<file path="config.mk">
export PLATFORM = ihp-sg13g2
export DESIGN_NAME = loop_buffer_block_writer
export DESIGN_NICKNAME = d
export VERILOG_FILES = /design/src/rtl/loop_buffer_block_writer.sv
export SDC_FILE = /design/constraint.sdc
export NUM_CORES = 1
export LEC_CHECK = 0
export BUFFER_PORTS_ARGS = -buffer_cell sg13g2_buf_2
export CORE_UTILIZATION = 49
export CTS_BUF_LIST = sg13g2_buf_16
export CTS_CLUSTER_DIAMETER = 120
export DETAILED_ROUTE_END_ITERATION = 10
export PLACE_DENSITY = 0.82
export SLEW_MARGIN = 0
export SYNTH_ARGS = -nofsm -noshare
export SYNTH_HDL_FRONTEND = slang
export SYNTH_SLANG_ARGS = --single-unit
</file>
<file path="constraint.sdc">
create_clock -name wr_clk -period 1.2 [get_ports wr_clk]
set_input_delay 0.12 -clock wr_clk [delete_from_list [all_inputs] [get_ports wr_clk]]
set_output_delay 0.12 -clock wr_clk [all_outputs]
set_load 0.005 [all_outputs]
</file>
<file path="src/rtl/loop_buffer_block_writer.sv">
// Write-side framer for the async loop buffer: turns a sop/eop sample stream into
// fixed-size blocks (optionally zero-padded) closed by a wlast pulse carrying an info word.
module loop_buffer_block_writer #(
    parameter int WDATA_WIDTH = 64,
    parameter int WADDR_WIDTH = 8,
    parameter int LOOP_WIDTH  = 9,
    parameter int INFO_WIDTH  = 256,
    parameter bit PAD_EN      = 1'b1
) (
    input  logic                                wr_clk,
    input  logic                                wr_rst,
    input  logic [WDATA_WIDTH-1:0]              s_data,
    input  logic                                s_vld,
    input  logic                                s_sop,
    input  logic                                s_eop,
    input  logic [INFO_WIDTH-WADDR_WIDTH-1:0]   s_info,
    output logic                                s_rdy,
    input  logic [LOOP_WIDTH-WADDR_WIDTH:0]     free_size,
    input  logic                                wr_rdy,
    output logic [WADDR_WIDTH-1:0]              wr_addr,
    output logic [WDATA_WIDTH-1:0]              wr_data,
    output logic                                wr_wen,
    output logic                                wr_wlast,
    output logic [INFO_WIDTH-1:0]               wr_info,
    output logic                                err_trunc,
    output logic [15:0]                         blk_cnt
);
    localparam int USER_WIDTH = INFO_WIDTH - WADDR_WIDTH;
    localparam logic [WADDR_WIDTH-1:0] IDX_MAX = '1;

    typedef enum logic [2:0] {IDLE, WRITE, DROP, PAD, LAST, GAP} state_t;

    state_t                  state, state_nxt;
    logic [WADDR_WIDTH-1:0]  idx;
    logic [WADDR_WIDTH-1:0]  len_m1;
    logic [USER_WIDTH-1:0]   user_info;
    logic                    accept;
    logic                    store;

    assign s_rdy  = (state == WRITE) || (state == DROP);
    assign accept = s_vld && s_rdy;
    // Words ahead of the first sop are thrown away so a block always starts on a packet.
    assign store  = (state == WRITE) && accept && ((idx != '0) || s_sop);

    always_ff @(posedge wr_clk) begin
        if (wr_rst) state <= IDLE;
        else        state <= state_nxt;
    end

    always_comb begin
        state_nxt = state;
        case (state)
            IDLE:  if ((free_size != '0) && wr_rdy) state_nxt = WRITE;
            WRITE: begin
                if (store) begin
                    if (s_eop)
                        state_nxt = (PAD_EN && (idx != IDX_MAX)) ? PAD : LAST;
                    else if (idx == IDX_MAX)
                        state_nxt = DROP;
                end
            end
            DROP:  if (accept && s_eop) state_nxt = LAST;
            PAD:   if (idx == IDX_MAX) state_nxt = LAST;
            LAST:  state_nxt = GAP;
            GAP:   state_nxt = IDLE;
            default: state_nxt = IDLE;
        endcase
    end

    always_ff @(posedge wr_clk) begin
        if (wr_rst) begin
            idx       <= '0;
            len_m1    <= '0;
            user_info <= '0;
            wr_addr   <= '0;
            wr_data   <= '0;
            wr_wen    <= 1'b0;
            wr_wlast  <= 1'b0;
            wr_info   <= '0;
            err_trunc <= 1'b0;
            blk_cnt   <= '0;
        end else begin
            wr_wen   <= 1'b0;
            wr_wlast <= 1'b0;
            case (state)
                WRITE: begin
                    if (store) begin
                        wr_wen  <= 1'b1;
                        wr_addr <= idx;
                        wr_data <= s_data;
                        idx     <= idx + 1'b1;
                        if (idx == '0) user_info <= s_info;
                        if (s_eop) begin
                            len_m1 <= idx;
                        end else if (idx == IDX_MAX) begin
                            len_m1    <= idx;
                            err_trunc <= 1'b1;
                        end
                    end
                end
                PAD: begin
                    wr_wen  <= 1'b1;
                    wr_addr <= idx;
                    wr_data <= '0;
                    idx     <= idx + 1'b1;
                end
                LAST: begin
                    // Registered so wlast lands the cycle after the final write, never with it.
                    wr_wlast <= 1'b1;
                    wr_info  <= {user_info, len_m1};
                    blk_cnt  <= blk_cnt + 16'd1;
                    idx      <= '0;
                end
                default: ;
            endcase
        end
    end
endmodule

</file>
; Yosys cells after proc, flatten, opt, wreduce, memory -nomap -nowiden
; Index checks and enable logic that the tools add are counted.
[word_totals]
in_bits = 320
ff_bits = 614
wordCells = 64
out_inout_bits = 348
[op_classes]
n_eq_ne = 11
addsub = 2
n_reduce_logical = 20
bitwise = 1
mux = 19
[op_table]
columns = cell, n
row1 = $pmux 64 s2, 1
row2 = $mux 64, 1
row3 = $mux 8, 4
row4 = $pmux 8 s3, 1
row5 = $mux 3, 7
row6 = $add 16x1->16 const B, 1
row7 = $pmux 8 s2, 1
row8 = $pmux 3 s5, 1
row9 = $add 8x1->8 const B, 1
row10 = $eq 8x8->1 const B, 1
row11 = $logic_not 8->1, 1
row12 = $ne 8x8->1 const B, 1
row13 = $reduce_bool 8->1, 1
row14 = $eq 3x2->1 const B, 2
row15 = $ne 2x2->1 const B, 3
row16 = $reduce_and 3->1, 2
row17 = $reduce_bool 2->1, 3
row18 = $logic_and 1x1->1, 5
row19 = $reduce_and 5->1, 1
row20 = $reduce_and 2->1, 2
row21 = $reduce_and 4->1, 1
row22 = $eq 3x1->1 const B, 1
row23 = $eq 3x3->1 const B, 1
row24 = $logic_not 3->1, 1
row25 = other kinds (7), 9

; Depth between registers and ports, before layout
; Gate-level depths: netlist (run 1).
[logic_depth]
ltp_word = 7
mapped_depth = 11
ltp_nobuf = 5

; Least setup slack after synthesis (run 1)
; OpenSTA, ideal clock, no wires.
[synth_path]
kind = reg-to-reg
startpoint = reg idx[7]
endpoint = reg user_info[36]
t_required_ps = 1068
arrival_time_ps = 1115
setup_ps = 132
stages_incl_launch_ff = 11
slack_ps = -46
path_buffers = 5
period_less_slack_ps = 1246
cell_sequence = dfrbpq_1 > buf_4 > nor4_2 > and2_1 > buf_4 > nand4_1 > buf_4 > buf_16 > buf_16 > nand2_1 > a21oi_2
[synth_via]
elab_chain_cells = 4
word_cells_on_any_way = 5
cone_classes = 5 x reduce/logical
[synth_rtl]
columns = element, line_no
row1 = start: declaration, 34  ; logic [WADDR_WIDTH-1:0] idx;
row2 = start signal: assignment, 91  ; idx <= idx + 1'b1;
row3 = start signal: assignment, 105  ; idx <= idx + 1'b1;
row4 = $reduce_bool 8->1, 43  ; assign store = (state == WRITE) && accept && ((idx != '0) || s_sop);
row5 = $logic_or 1x1->1, 43
row6 = $logic_and 1x1->1, 43
row7 = $reduce_and 3->1 (no line) (*), n/a
row8 = end signal: assignment, 92  ; if (idx == '0) user_info <= s_info;
row9 = end: declaration, 36  ; logic [USER_WIDTH-1:0] user_info;
; Mark *: on every way between the ends. The rest lies on a longest branch, timed or not.
; A chain may end at the register's enable or synchronous reset.

; Worst setup path after layout (run 1)
[layout_path]
startpoint = reg idx[0]
endpoint = reg user_info[233]
; Same word-level chain as after synthesis.

==> summary.txt, run 1 <==
Outcome
  • Status: complete, but fails checks
  • Failing checks: fanout limit, setup timing

Power and ir drop
  • Leakage: 2270 nW
  • Power Dens Cells: 655.4 nW/um^2
  • Total power: 50.29 mW
  • Comb power frac: 7.3%
  • Switch share: 16.98%
  • Seq pwr share: 56.3%
  • Max IR drop VDD: 21.82 mV
  • P_int: 41.75 mW
  • Clk pwr share: 36.5%
  • Net Sw Power: 8.541 mW

Drt
  • WL Metal2: 82,620 um
  • Routed wl Metal3: 71,780 um
  • DR top layer: Metal5
  • Vias per inst: 6.283
  • Vias post-DR: 28,990
  • WL/cell: 38.89 um
  • Routed WL: 179,400 um
  • Initial DRC count: 3,179
  • Metal4 WL: 23,270 um
  • DRC: 0
  • Post-route antenna net violation count: 0
  • DRT Pass-1 Iters: 5

Critical path
  • Reg2Reg Launch Point: idx[0]$_SDFFE_PP0P_
  • CP arrival: 1650 ps
  • FF-to-FF setup slack: -240 ps
  • Worst r2r dst: user_info[233]$_SDFFE_PP0P_
  • CP startpoint kind: flop
  • Critical Path RT: 1400 ps
  • Setup crit end: user_info[233]$_SDFFE_PP0P_
  • CP Max Fanout: 7
  • Critical path class: reg -> reg
  • Worst reg2reg path depth: 10
  • Critical Path End Type: flop
  • Critical path launch point: idx[0]$_SDFFE_PP0P_

Hold path
  • Worst Hold Class: in -> reg

Yosys
  • Most common cell in the synthesized netlist: nand2_1
  • FF+latch count, synth: 614
  • Main synth FF type: dfrbpq_1
  • Post-synth top cells: nand2_1 (1,040), dfrbpq_1 (614), a21oi_1 (336), a21oi_2 (190), buf_1 (101)
  • Register area share after synthesis: 61.01%
  • Syn Inst Count: 2,664
  • Cell taking the most area after synthesis: dfrbpq_1
  • Top area cells in the synthesized netlist: dfrbpq_1 (61%), nand2_1 (15%), a21oi_1 (6.2%), a21oi_2 (5.6%), buf_16 (2.2%)
  • Synth cell types: 34
  • Syn Area/Cell: 18.51 sq um
  • Top cell type's share of synthesized area: 61.01%
  • Yosys warns: 1
  • Mapped Area: 49,300 sq um

Timing
  • Final Max Tran Viols: 0
  • RSZ-0062 raised after global routing: yes
  • Final worst-path setup slack: -244.0 ps
  • Max Clock Freq: 692.5 MHz
  • Number of setup violations in the final report: 338
  • Max-fanout violation count: 1
  • Clk_skew: 10.92 ps
  • Fin Setup TNS: -53,090 ps
  • Worst-Margin Slew: 270.9 ps
  • Period minus WS final: 1444 ps
  • Final hold violations: 0
  • Final worst path period share: 120.3%
  • Worst slew margin: 89.20%

Place
  • Routability cong.: 0.6591
  • Dpl ws: -280.6 ps
  • PortBufs: 667
  • Area after DPL: 61,640 sq um
  • Post-DP HPWL: 94,690 um

Clocking
  • CTS buffer count: 94
  • TritonCTS clock tree: done
  • CTS clk-pin slew, worst paths: 30 ps
  • Clk buf depth: 3
  • # H-tree levels: 4
  • Clk Latency, worst-skew pair: 350 ps
  • Clock tree sinks: 614
  • Root Buffer: buf_16

GRT
  • Vias in the first global route: 26,660
  • First-pass GRT wire length: 222,500 um
  • Total GRT Usage: 15.93%
  • Total gr overflow: 0
  • Largest net degree at the start of global routing: 17
  • Initial antenna violation count: 0

Layout
  • Final Core Density: 77.21%
  • Final Cell Area: 76,740 sq um
  • Area Growth Syn to Fin: 55.64%
  • Diode count: 0
  • Final nets: 4,931
  • Fillers: 3,278
  • Ratio of cells with drive above 1 in the final layout: 37.29%

Die
  • Die height: 352.2 um
  • IO Count: 668
  • Die ar.: 124,100 sq um
  • Die Wd: 352.2 um
  • # rows: 83
  • Core outline area: 99,390 sq um
  • Starting Density: 49.61%
  • N_taps: 0

Run
  • Total of max-cap violations: 0
## cells in the final DEF, fill, tap and decap left out, types with 84 or more instances in the layout
cell / n
a21oi_2: 269
buf_1: 179
buf_2: 741
dfrbpq_1: 609
buf_16: 185
tiehi: 614
nor2_1: 84
dlygate4sd3_1: 313
nand2_2: 350
a21oi_1: 257
buf_8: 104
nand2_1: 692
## critical path, stage by stage (launching register included)
cell and delay [ps]:
dfrbpq_1 180, nor4_2 180, buf_1 120, nand2_2 60, nor3_2 120, buf_8 150
buf_16 100, buf_16 80, buf_2 110, nand2_1 90, a21oi_2 110
## per-layer routing
metal   vias up  global-route usage [%]
Metal5        -                  0.1640
Metal4      149                   1.930
Metal3     2584                   24.11
Metal2    13750                   39.07
Metal1    12510                       -
## power groups by stage
stage / logic (mW) / registers [mW] / clock network [mW]
final: 3.66 / 28.3 / 18.3
after global placement: 1.92 / 28.5 / 0
after detailed placement: 1.95 / 28.5 / 0
after CTS: 2.85 / 28.3 / 17.9
after global routing: 3.79 / 28.3 / 19.0
after floorplan: 1.15 / 28.4 / 0
## per-stage QoR
step | hold slack (ps) | instances
final | 141.3 | 4613
after global routing | 63.29 | 4613
after CTS | 80.18 | 4562
after detailed placement | 278.6 | 4134
after global placement | 272.5 | 4131
after floorplan | 224.6 | 3277
## area by class of cell
class	instances	area, sq um	share of cell area, %
Clock buffer	97	4400	5.734
Clock inverter	1	7.258	0.009458
Inverter	4	21.77	0.02837
Multi-Input combinational cell	1817	17590	22.92
Sequential cell	614	30090	39.21
Tie cell	614	4456	5.807
Timing Repair Buffer	1466	20170	26.29
## how the worst min path moves through the flow
stage | from | endpoint | cells after the start
finish | wr_rst | wr_info[188]$_SDFFE_PP0P_ | 3
CTS | wr_rst | wr_info[246]$_SDFFE_PP0P_ | 3
detailed placement | user_info[118]$_SDFFE_PP0P_ | wr_info[126]$_SDFFE_PP0P_ | 2
global route | wr_rst | wr_info[246]$_SDFFE_PP0P_ | 3
floorplan | s_info[207] | user_info[207]$_SDFFE_PP0P_ | 2
global placement | user_info[135]$_SDFFE_PP0P_ | wr_info[143]$_SDFFE_PP0P_ | 2
## logic make-up (layout without fill, tap and decap cells)
family	after synthesis	count (layout)	share of synthesized area, %
buffers and inverters	232	1568	6.893
AND/OR/NAND/NOR	1195	1195	17.99
multiplexers	1	1	0.03680
other	1	614	0.01472
flip-flops	614	614	61.01
AO/OA/AOI/OAI	597	597	13.35
XOR/XNOR	24	24	0.7066
## flip-flops by register name (all words and copies together), names as in the netlist
| register | cells |
|---|---|
| len_m1 | 8 |
| state | 3 |
| blk_cnt | 16 |
| err_trunc | 1 |
| wr_addr | 8 |
| user_info | 248 |
| wr_info | 256 |
| idx | 8 |
| wr_wen | 1 |
| wr_wlast | 1 |
| wr_data | 64 |
## timing repair
action | CTS | global route
setup endpoints to repair | 456 | 555
pin swaps | 64 | 138
resized for setup | 313 | 444
hold buffers | 313 | 0
setup buffers | 19 | 57
cloned | 0 | 0
endpoints found under the hold margin | 313 | 0
No activity file was read; power rests on OpenSTA's default activity.
==> inputs of run 2 (changes only) <==
- CELL_PAD_IN_SITES_DETAIL_PLACEMENT: default -> 1
- CELL_PAD_IN_SITES_GLOBAL_PLACEMENT: default -> 1
- CORE_UTILIZATION: 49 -> 39
- PLACE_DENSITY: 0.82 -> 0.81
==> summary.txt, run 2 (synthesis gave the netlist of run 1 again) <==
Outcome
  • Status: complete, but fails checks
  • Failing checks: fanout limit, setup timing

Critical path
  • Critical path class: reg -> reg
  • CP startpoint kind: flop
  • CP Max Fanout: 3
  • CP peak stage delay: 240 ps
  • FF-to-FF setup slack: -320 ps
  • Critical path's slowest cell: dfrbpq_1
  • Crit path top cell by count: buf_2
  • CP arrival: 1720 ps
  • Critical Path RT: 1390 ps
  • Critical Path End Type: flop
  • CP Cell Sequence: nand4_1, buf_2, buf_8, nor4_2, buf_2, nand3_1, xor2_1, nor2_1

Die
  • IO Count: 668
  • N_taps: 0
  • # rows: 93
  • Starting Density: 39.49%
  • Core outline area: 124,900 sq um
  • Die height: 390.6 um
  • Die ar.: 152,500 sq um
  • Die Wd: 390.6 um

Drt
  • Initial DRC count: 2,376
  • Vias post-DR: 27,920
  • DRC: 0
  • Routed wl Metal3: 65,920 um
  • Post-route antenna net violation count: 0
  • Metal4 WL: 15,280 um
  • WL Metal2: 103,400 um
  • DRT Pass-1 Iters: 5
  • WL/cell: 40.10 um
  • Vias per inst: 6.063
  • Routed WL: 184,700 um

Place
  • Post-DP HPWL: 104,200 um
  • Routability cong.: 0.6116
  • Area after DPL: 61,990 sq um
  • Cell Count Post-Placement: 4,136
  • PortBufs: 667
  • Dpl ws: -403.6 ps

Clocking
  • Clk buf depth: 3
  • CTS buffer count: 95
  • CTS clk-pin slew, worst paths: 30 ps
  • TritonCTS clock tree: done
  • Clk Latency, worst-skew pair: 350 ps
  • Clock tree sinks: 614
  • Root Buffer: buf_16
  • # H-tree levels: 4

Layout
  • Max reg flops: 256
  • Fin cells: 4,605
  • Final Cell Area: 76,040 sq um
  • Biggest regs: wr_info: 256 flops, user_info: 248 flops, wr_data: 64 flops
  • Final nets: 4,920
  • Area Growth Syn to Fin: 54.23%
  • Most frequent cells in the layout: nand2_1 (753), buf_2 (738), tiehi (614)
  • Reg with most FFs: wr_info
  • Ratio of cells with drive above 1 in the final layout: 35.32%
  • Most common cell after layout, fill and taps aside: nand2_1

Power and ir drop
  • Net Sw Power: 8.697 mW
  • Leakage: 3208 nW
  • Seq pwr share: 55.9%
  • Max IR drop VDD: 34.55 mV
  • Comb power frac: 7.1%
  • Clk pwr share: 37.0%
  • Switch share: 17.20%
  • P_int: 41.86 mW
  • Total power: 50.56 mW
  • Power Dens Cells: 664.8 nW/um^2

Timing
  • Fin Setup TNS: -52,600 ps
  • Number of setup violations in the final report: 360
  • Final worst-path setup slack: -321.7 ps
  • Worst slew margin: 89.51%
  • Worst-Margin Slew: 263.0 ps
  • Max-fanout violation count: 1
  • RSZ-0062 raised after global routing: yes
  • Final hold violations: 0
  • Final worst path period share: 126.8%
  • Final Max Tran Viols: 0
  • Period minus WS final: 1522 ps
  • Max Clock Freq: 657.2 MHz
  • Clk_skew: 11.89 ps

GRT
  • Initial antenna violation count: 2
  • Total gr overflow: 0
  • Total GRT Usage: 13.86%
  • Largest net degree at the start of global routing: 17
  • First-pass GRT wire length: 238,300 um
  • Vias in the first global route: 27,310

Run
  • Total of max-cap violations: 0

Hold path
  • Worst Hold Class: in -> reg
-- run 2: cell types whose count changed in the layout (fill, tap and decap cells not counted), sizes merged --
cell / change
antennanp: +2
buf: -12
dlygate4sd3: +1
inv: +1
-- run 2: final timing paths --
check | start | end | depth (start not counted)
max | blk_cnt[2]$_SDFFE_PP0P_ | blk_cnt[11]$_SDFFE_PP0P_ | 8
min | wr_rst | state[0]$_SDFFE_PP0P_ | 3
max reg2reg | blk_cnt[2]$_SDFFE_PP0P_ | blk_cnt[11]$_SDFFE_PP0P_ | 8
min reg2reg | user_info[24]$_SDFFE_PP0P_ | user_info[24]$_SDFFE_PP0P_ | 2
-- run 2: final cells by class --
| type | instances | area, sq um |
|---|---|---|
| diodes | 2 | 10.89 |
| clock buffers | 98 | 4445 |
| clock inverters | 2 | 18.14 |
| fillers | 7691 | 48830 |
| inverters | 4 | 21.77 |
| multi-input cells | 1817 | 17170 |
| flip-flops and latches | 614 | 30090 |
| tie cells | 614 | 4456 |
| repair buffers | 1454 | 19820 |
-- run 2: through the flow --
| stage | utilization, % | hold WS (ps) |
|---|---|---|
| detailed placement | 49.64 | 280.9 |
| global route | 60.90 | 53.86 |
| floorplan | - | 224.6 |
| global placement | 49.60 | 273.6 |
| CTS | 58.98 | -83.08 |
| finish | 60.90 | 97.72 |
-- run 2: power groups by stage --
stage	registers (mW)	clock network, mW	logic (mW)
finish	28.3	18.7	3.59
global route	28.3	19.5	3.78
CTS	28.2	18.3	2.98
detailed placement	28.5	0	2.07
global placement	28.5	0	2.04
floorplan	28.4	0	1.15
-- run 2: repair_timing --
action                                 CTS  global route
pin swaps                               66            86
endpoints found under the hold margin  315             1
hold buffers                           313             1
resized for setup                      284           326
setup buffers                           27            37
setup endpoints to repair              387           599
-- run 2: worst max-delay path: cells and delay by family (launching register included) --
family	cells	cell delay, ps
XOR/XNOR	1	150
buffers and inverters	3	360
flip-flops	1	240
AND/OR/NAND/NOR	4	620
-- run 2: metal layers --
metal / GRT usage (%) / share of wire, % / vias to the layer above
Metal5: 0 / 0.050 / -
Metal4: 1.410 / 8.3 / 17
Metal3: 18.16 / 36 / 1361
Metal2: 38.00 / 56 / 14030
Metal1: - / - / 12510
==> inputs of run 3 (changes only) <==
--- a/config.mk
+++ b/config.mk
@@ -7,3 +7,4 @@
 export LEC_CHECK = 0
-export BUFFER_PORTS_ARGS = -buffer_cell sg13g2_buf_2
+export BUFFER_PORTS_ARGS = -buffer_cell sg13g2_buf_4
+export CAP_MARGIN = 40
 export CELL_PAD_IN_SITES_DETAIL_PLACEMENT = 1
--- a/constraint.sdc
+++ b/constraint.sdc
@@ -3,2 +3,2 @@
 set_output_delay 0.12 -clock wr_clk [all_outputs]
-set_load 0.005 [all_outputs]
+set_load 0.1 [all_outputs]
==> summary.txt, run 3 (synthesis gave the netlist of run 1 again) <==
Outcome
  • Status: complete, but fails checks
  • Failing checks: fanout limit, setup timing

Timing
  • Final worst-path setup slack: -264.6 ps
  • Period minus WS final: 1465 ps
  • Final Max Tran Viols: 0
  • Worst Hold Slack: 107.9 ps
  • Max-fanout violation count: 1
  • RSZ-0062 raised after global routing: yes
  • Number of setup violations in the final report: 578
  • Max Clock Freq: 682.8 MHz
  • Worst slew margin: 86.93%
  • Clk_skew: 12.35 ps
  • Final worst path period share: 122.0%
  • Worst-Margin Slew: 327.7 ps
  • Final hold violations: 0

Power and ir drop
  • Power Dens Cells: 628.4 nW/um^2
  • Leakage: 3042 nW
  • Total power: 50.96 mW
  • Max IR drop VDD: 15.99 mV

Die
  • # rows: 93
  • Die ar.: 152,500 sq um
  • N_taps: 0
  • IO Count: 668
  • Starting Density: 39.49%
  • Die Wd: 390.6 um
  • Core outline area: 124,900 sq um
  • Die height: 390.6 um

Layout
  • Most frequent cells in the layout: buf_4 (687), tiehi (614), dfrbpq_1 (599)
  • Most common cell after layout, fill and taps aside: buf_4
  • Reg with most FFs: wr_info
  • Ratio of cells with drive above 1 in the final layout: 39.33%
  • Fin cells: 4,623
  • Max reg flops: 256
  • Diode count: 0
  • Final Core Density: 64.95%
  • Area Growth Syn to Fin: 64.49%
  • Final nets: 4,941
  • Biggest regs: wr_info: 256 flops, user_info: 248 flops, wr_data: 64 flops

Drt
  • Routed WL: 179,200 um
  • DRC: 0
  • DRT Pass-1 Iters: 5
  • WL/cell: 38.76 um
  • Initial DRC count: 2,152
  • Vias per inst: 5.897
  • Post-route antenna net violation count: 0
  • Vias post-DR: 27,260

Place
  • Post-DP HPWL: 106,200 um
  • Routability cong.: 0.5959
  • Dpl ws: -363.2 ps
  • PortBufs: 667
  • Cell Count Post-Placement: 4,128

GRT
  • Global Route Metal4 Usage: 1.053%
  • Largest net degree at the start of global routing: 17
  • Grt peak-use layer: Metal2
  • GRT Metal3 Usage: 19.04%
  • Vias in the first global route: 27,690
  • Metal2 Use GR: 37.81%
  • First-pass GRT wire length: 241,600 um
  • Total gr overflow: 0
  • Total GRT Usage: 13.98%
  • Initial antenna violation count: 0

Clocking
  • # H-tree levels: 4
  • Clk Latency, worst-skew pair: 350 ps
  • TritonCTS clock tree: done
  • Clk buf depth: 3
  • CTS buffer count: 94
  • Clock tree sinks: 614
  • Root Buffer: buf_16
  • CTS clk-pin slew, worst paths: 30 ps

Critical path
  • CP arrival: 1670 ps
  • Critical path class: reg -> reg
  • Critical Path End Type: flop
  • Worst r2r dst: user_info[32]$_SDFFE_PP0P_
  • Critical path launch point: state[2]$_SDFFE_PP0P_
  • Critical Path RT: 1410 ps
  • FF-to-FF setup slack: -260 ps
  • CP Max Fanout: 8
  • CP startpoint kind: flop
  • Reg2Reg Launch Point: state[2]$_SDFFE_PP0P_
  • Worst reg2reg path depth: 10

Run
  • Total of max-cap violations: 0

Hold path
  • Min-delay src: wr_rst
  • Worst hold endpoint: user_info[20]$_SDFFE_PP0P_
  • Worst Hold Class: in -> reg
  • Hold Crit Depth: 3
[run 3: critical path: stages, from the launching register on]
cell,delay [ps]
dfrbpq_2,180
nand2b_1,110
nand3b_1,190
nor3_2,220
buf_8,160
buf_1,100
buf_8,80
buf_8,70
buf_8,80
nand2_2,50
a21oi_2,80
[run 3: where the power goes]
part / switching [mW] / internal [mW]
registers: 0.148 / 28.1
logic: 2.10 / 2.20
clock network: 6.62 / 11.8
total: 8.87 / 42.1
[run 3: final cells by class]
| cell class | count | area (sq um) |
|---|---|---|
| Tie cell | 614 | 4456 |
| Clock inverter | 1 | 7.258 |
| Multi-Input combinational cell | 1817 | 17970 |
| Fill cell | 7297 | 43770 |
| Timing Repair Buffer | 1476 | 24140 |
| Inverter | 4 | 21.77 |
| Sequential cell | 614 | 30110 |
| Clock buffer | 97 | 4400 |
[run 3: worst max path at each step]
stage | slack (ps) | to | cells past startpoint
floorplan | -90 | blk_cnt[12]$_SDFFE_PP0P_ | 6
global placement | -170 | user_info[122]$_SDFFE_PP0P_ | 9
detailed placement | -360 | user_info[83]$_SDFFE_PP0P_ | 9
CTS | -170 | user_info[215]$_SDFFE_PP0P_ | 10
global route | -340 | user_info[32]$_SDFFE_PP0P_ | 10
finish | -260 | user_info[32]$_SDFFE_PP0P_ | 10
[run 3: layer usage]
layer,share of wire [%],vias up,wire length (um)
Metal2,57,13590,101800
Metal4,5.9,26,10570
Metal1,-,12540,-
Metal5,0.072,-,129
Metal3,37,1106,66620
[run 3: repair_timing]
action,CTS,global route
setup buffers,60,31
pin swaps,278,98
endpoints found under the hold margin,314,0
hold buffers,314,0
resized for setup,313,139
setup endpoints to repair,475,531
[run 3: through the flow]
| step | cell area [sq um] | setup TNS, ps |
|---|---|---|
| after floorplan | 55770 | -7950 |
| after global placement | 66730 | -38830 |
| after detailed placement | 66750 | -55860 |
| after CTS | 79750 | -31640 |
| after global routing | 81100 | -120650 |
| final | 81100 | -73070 |
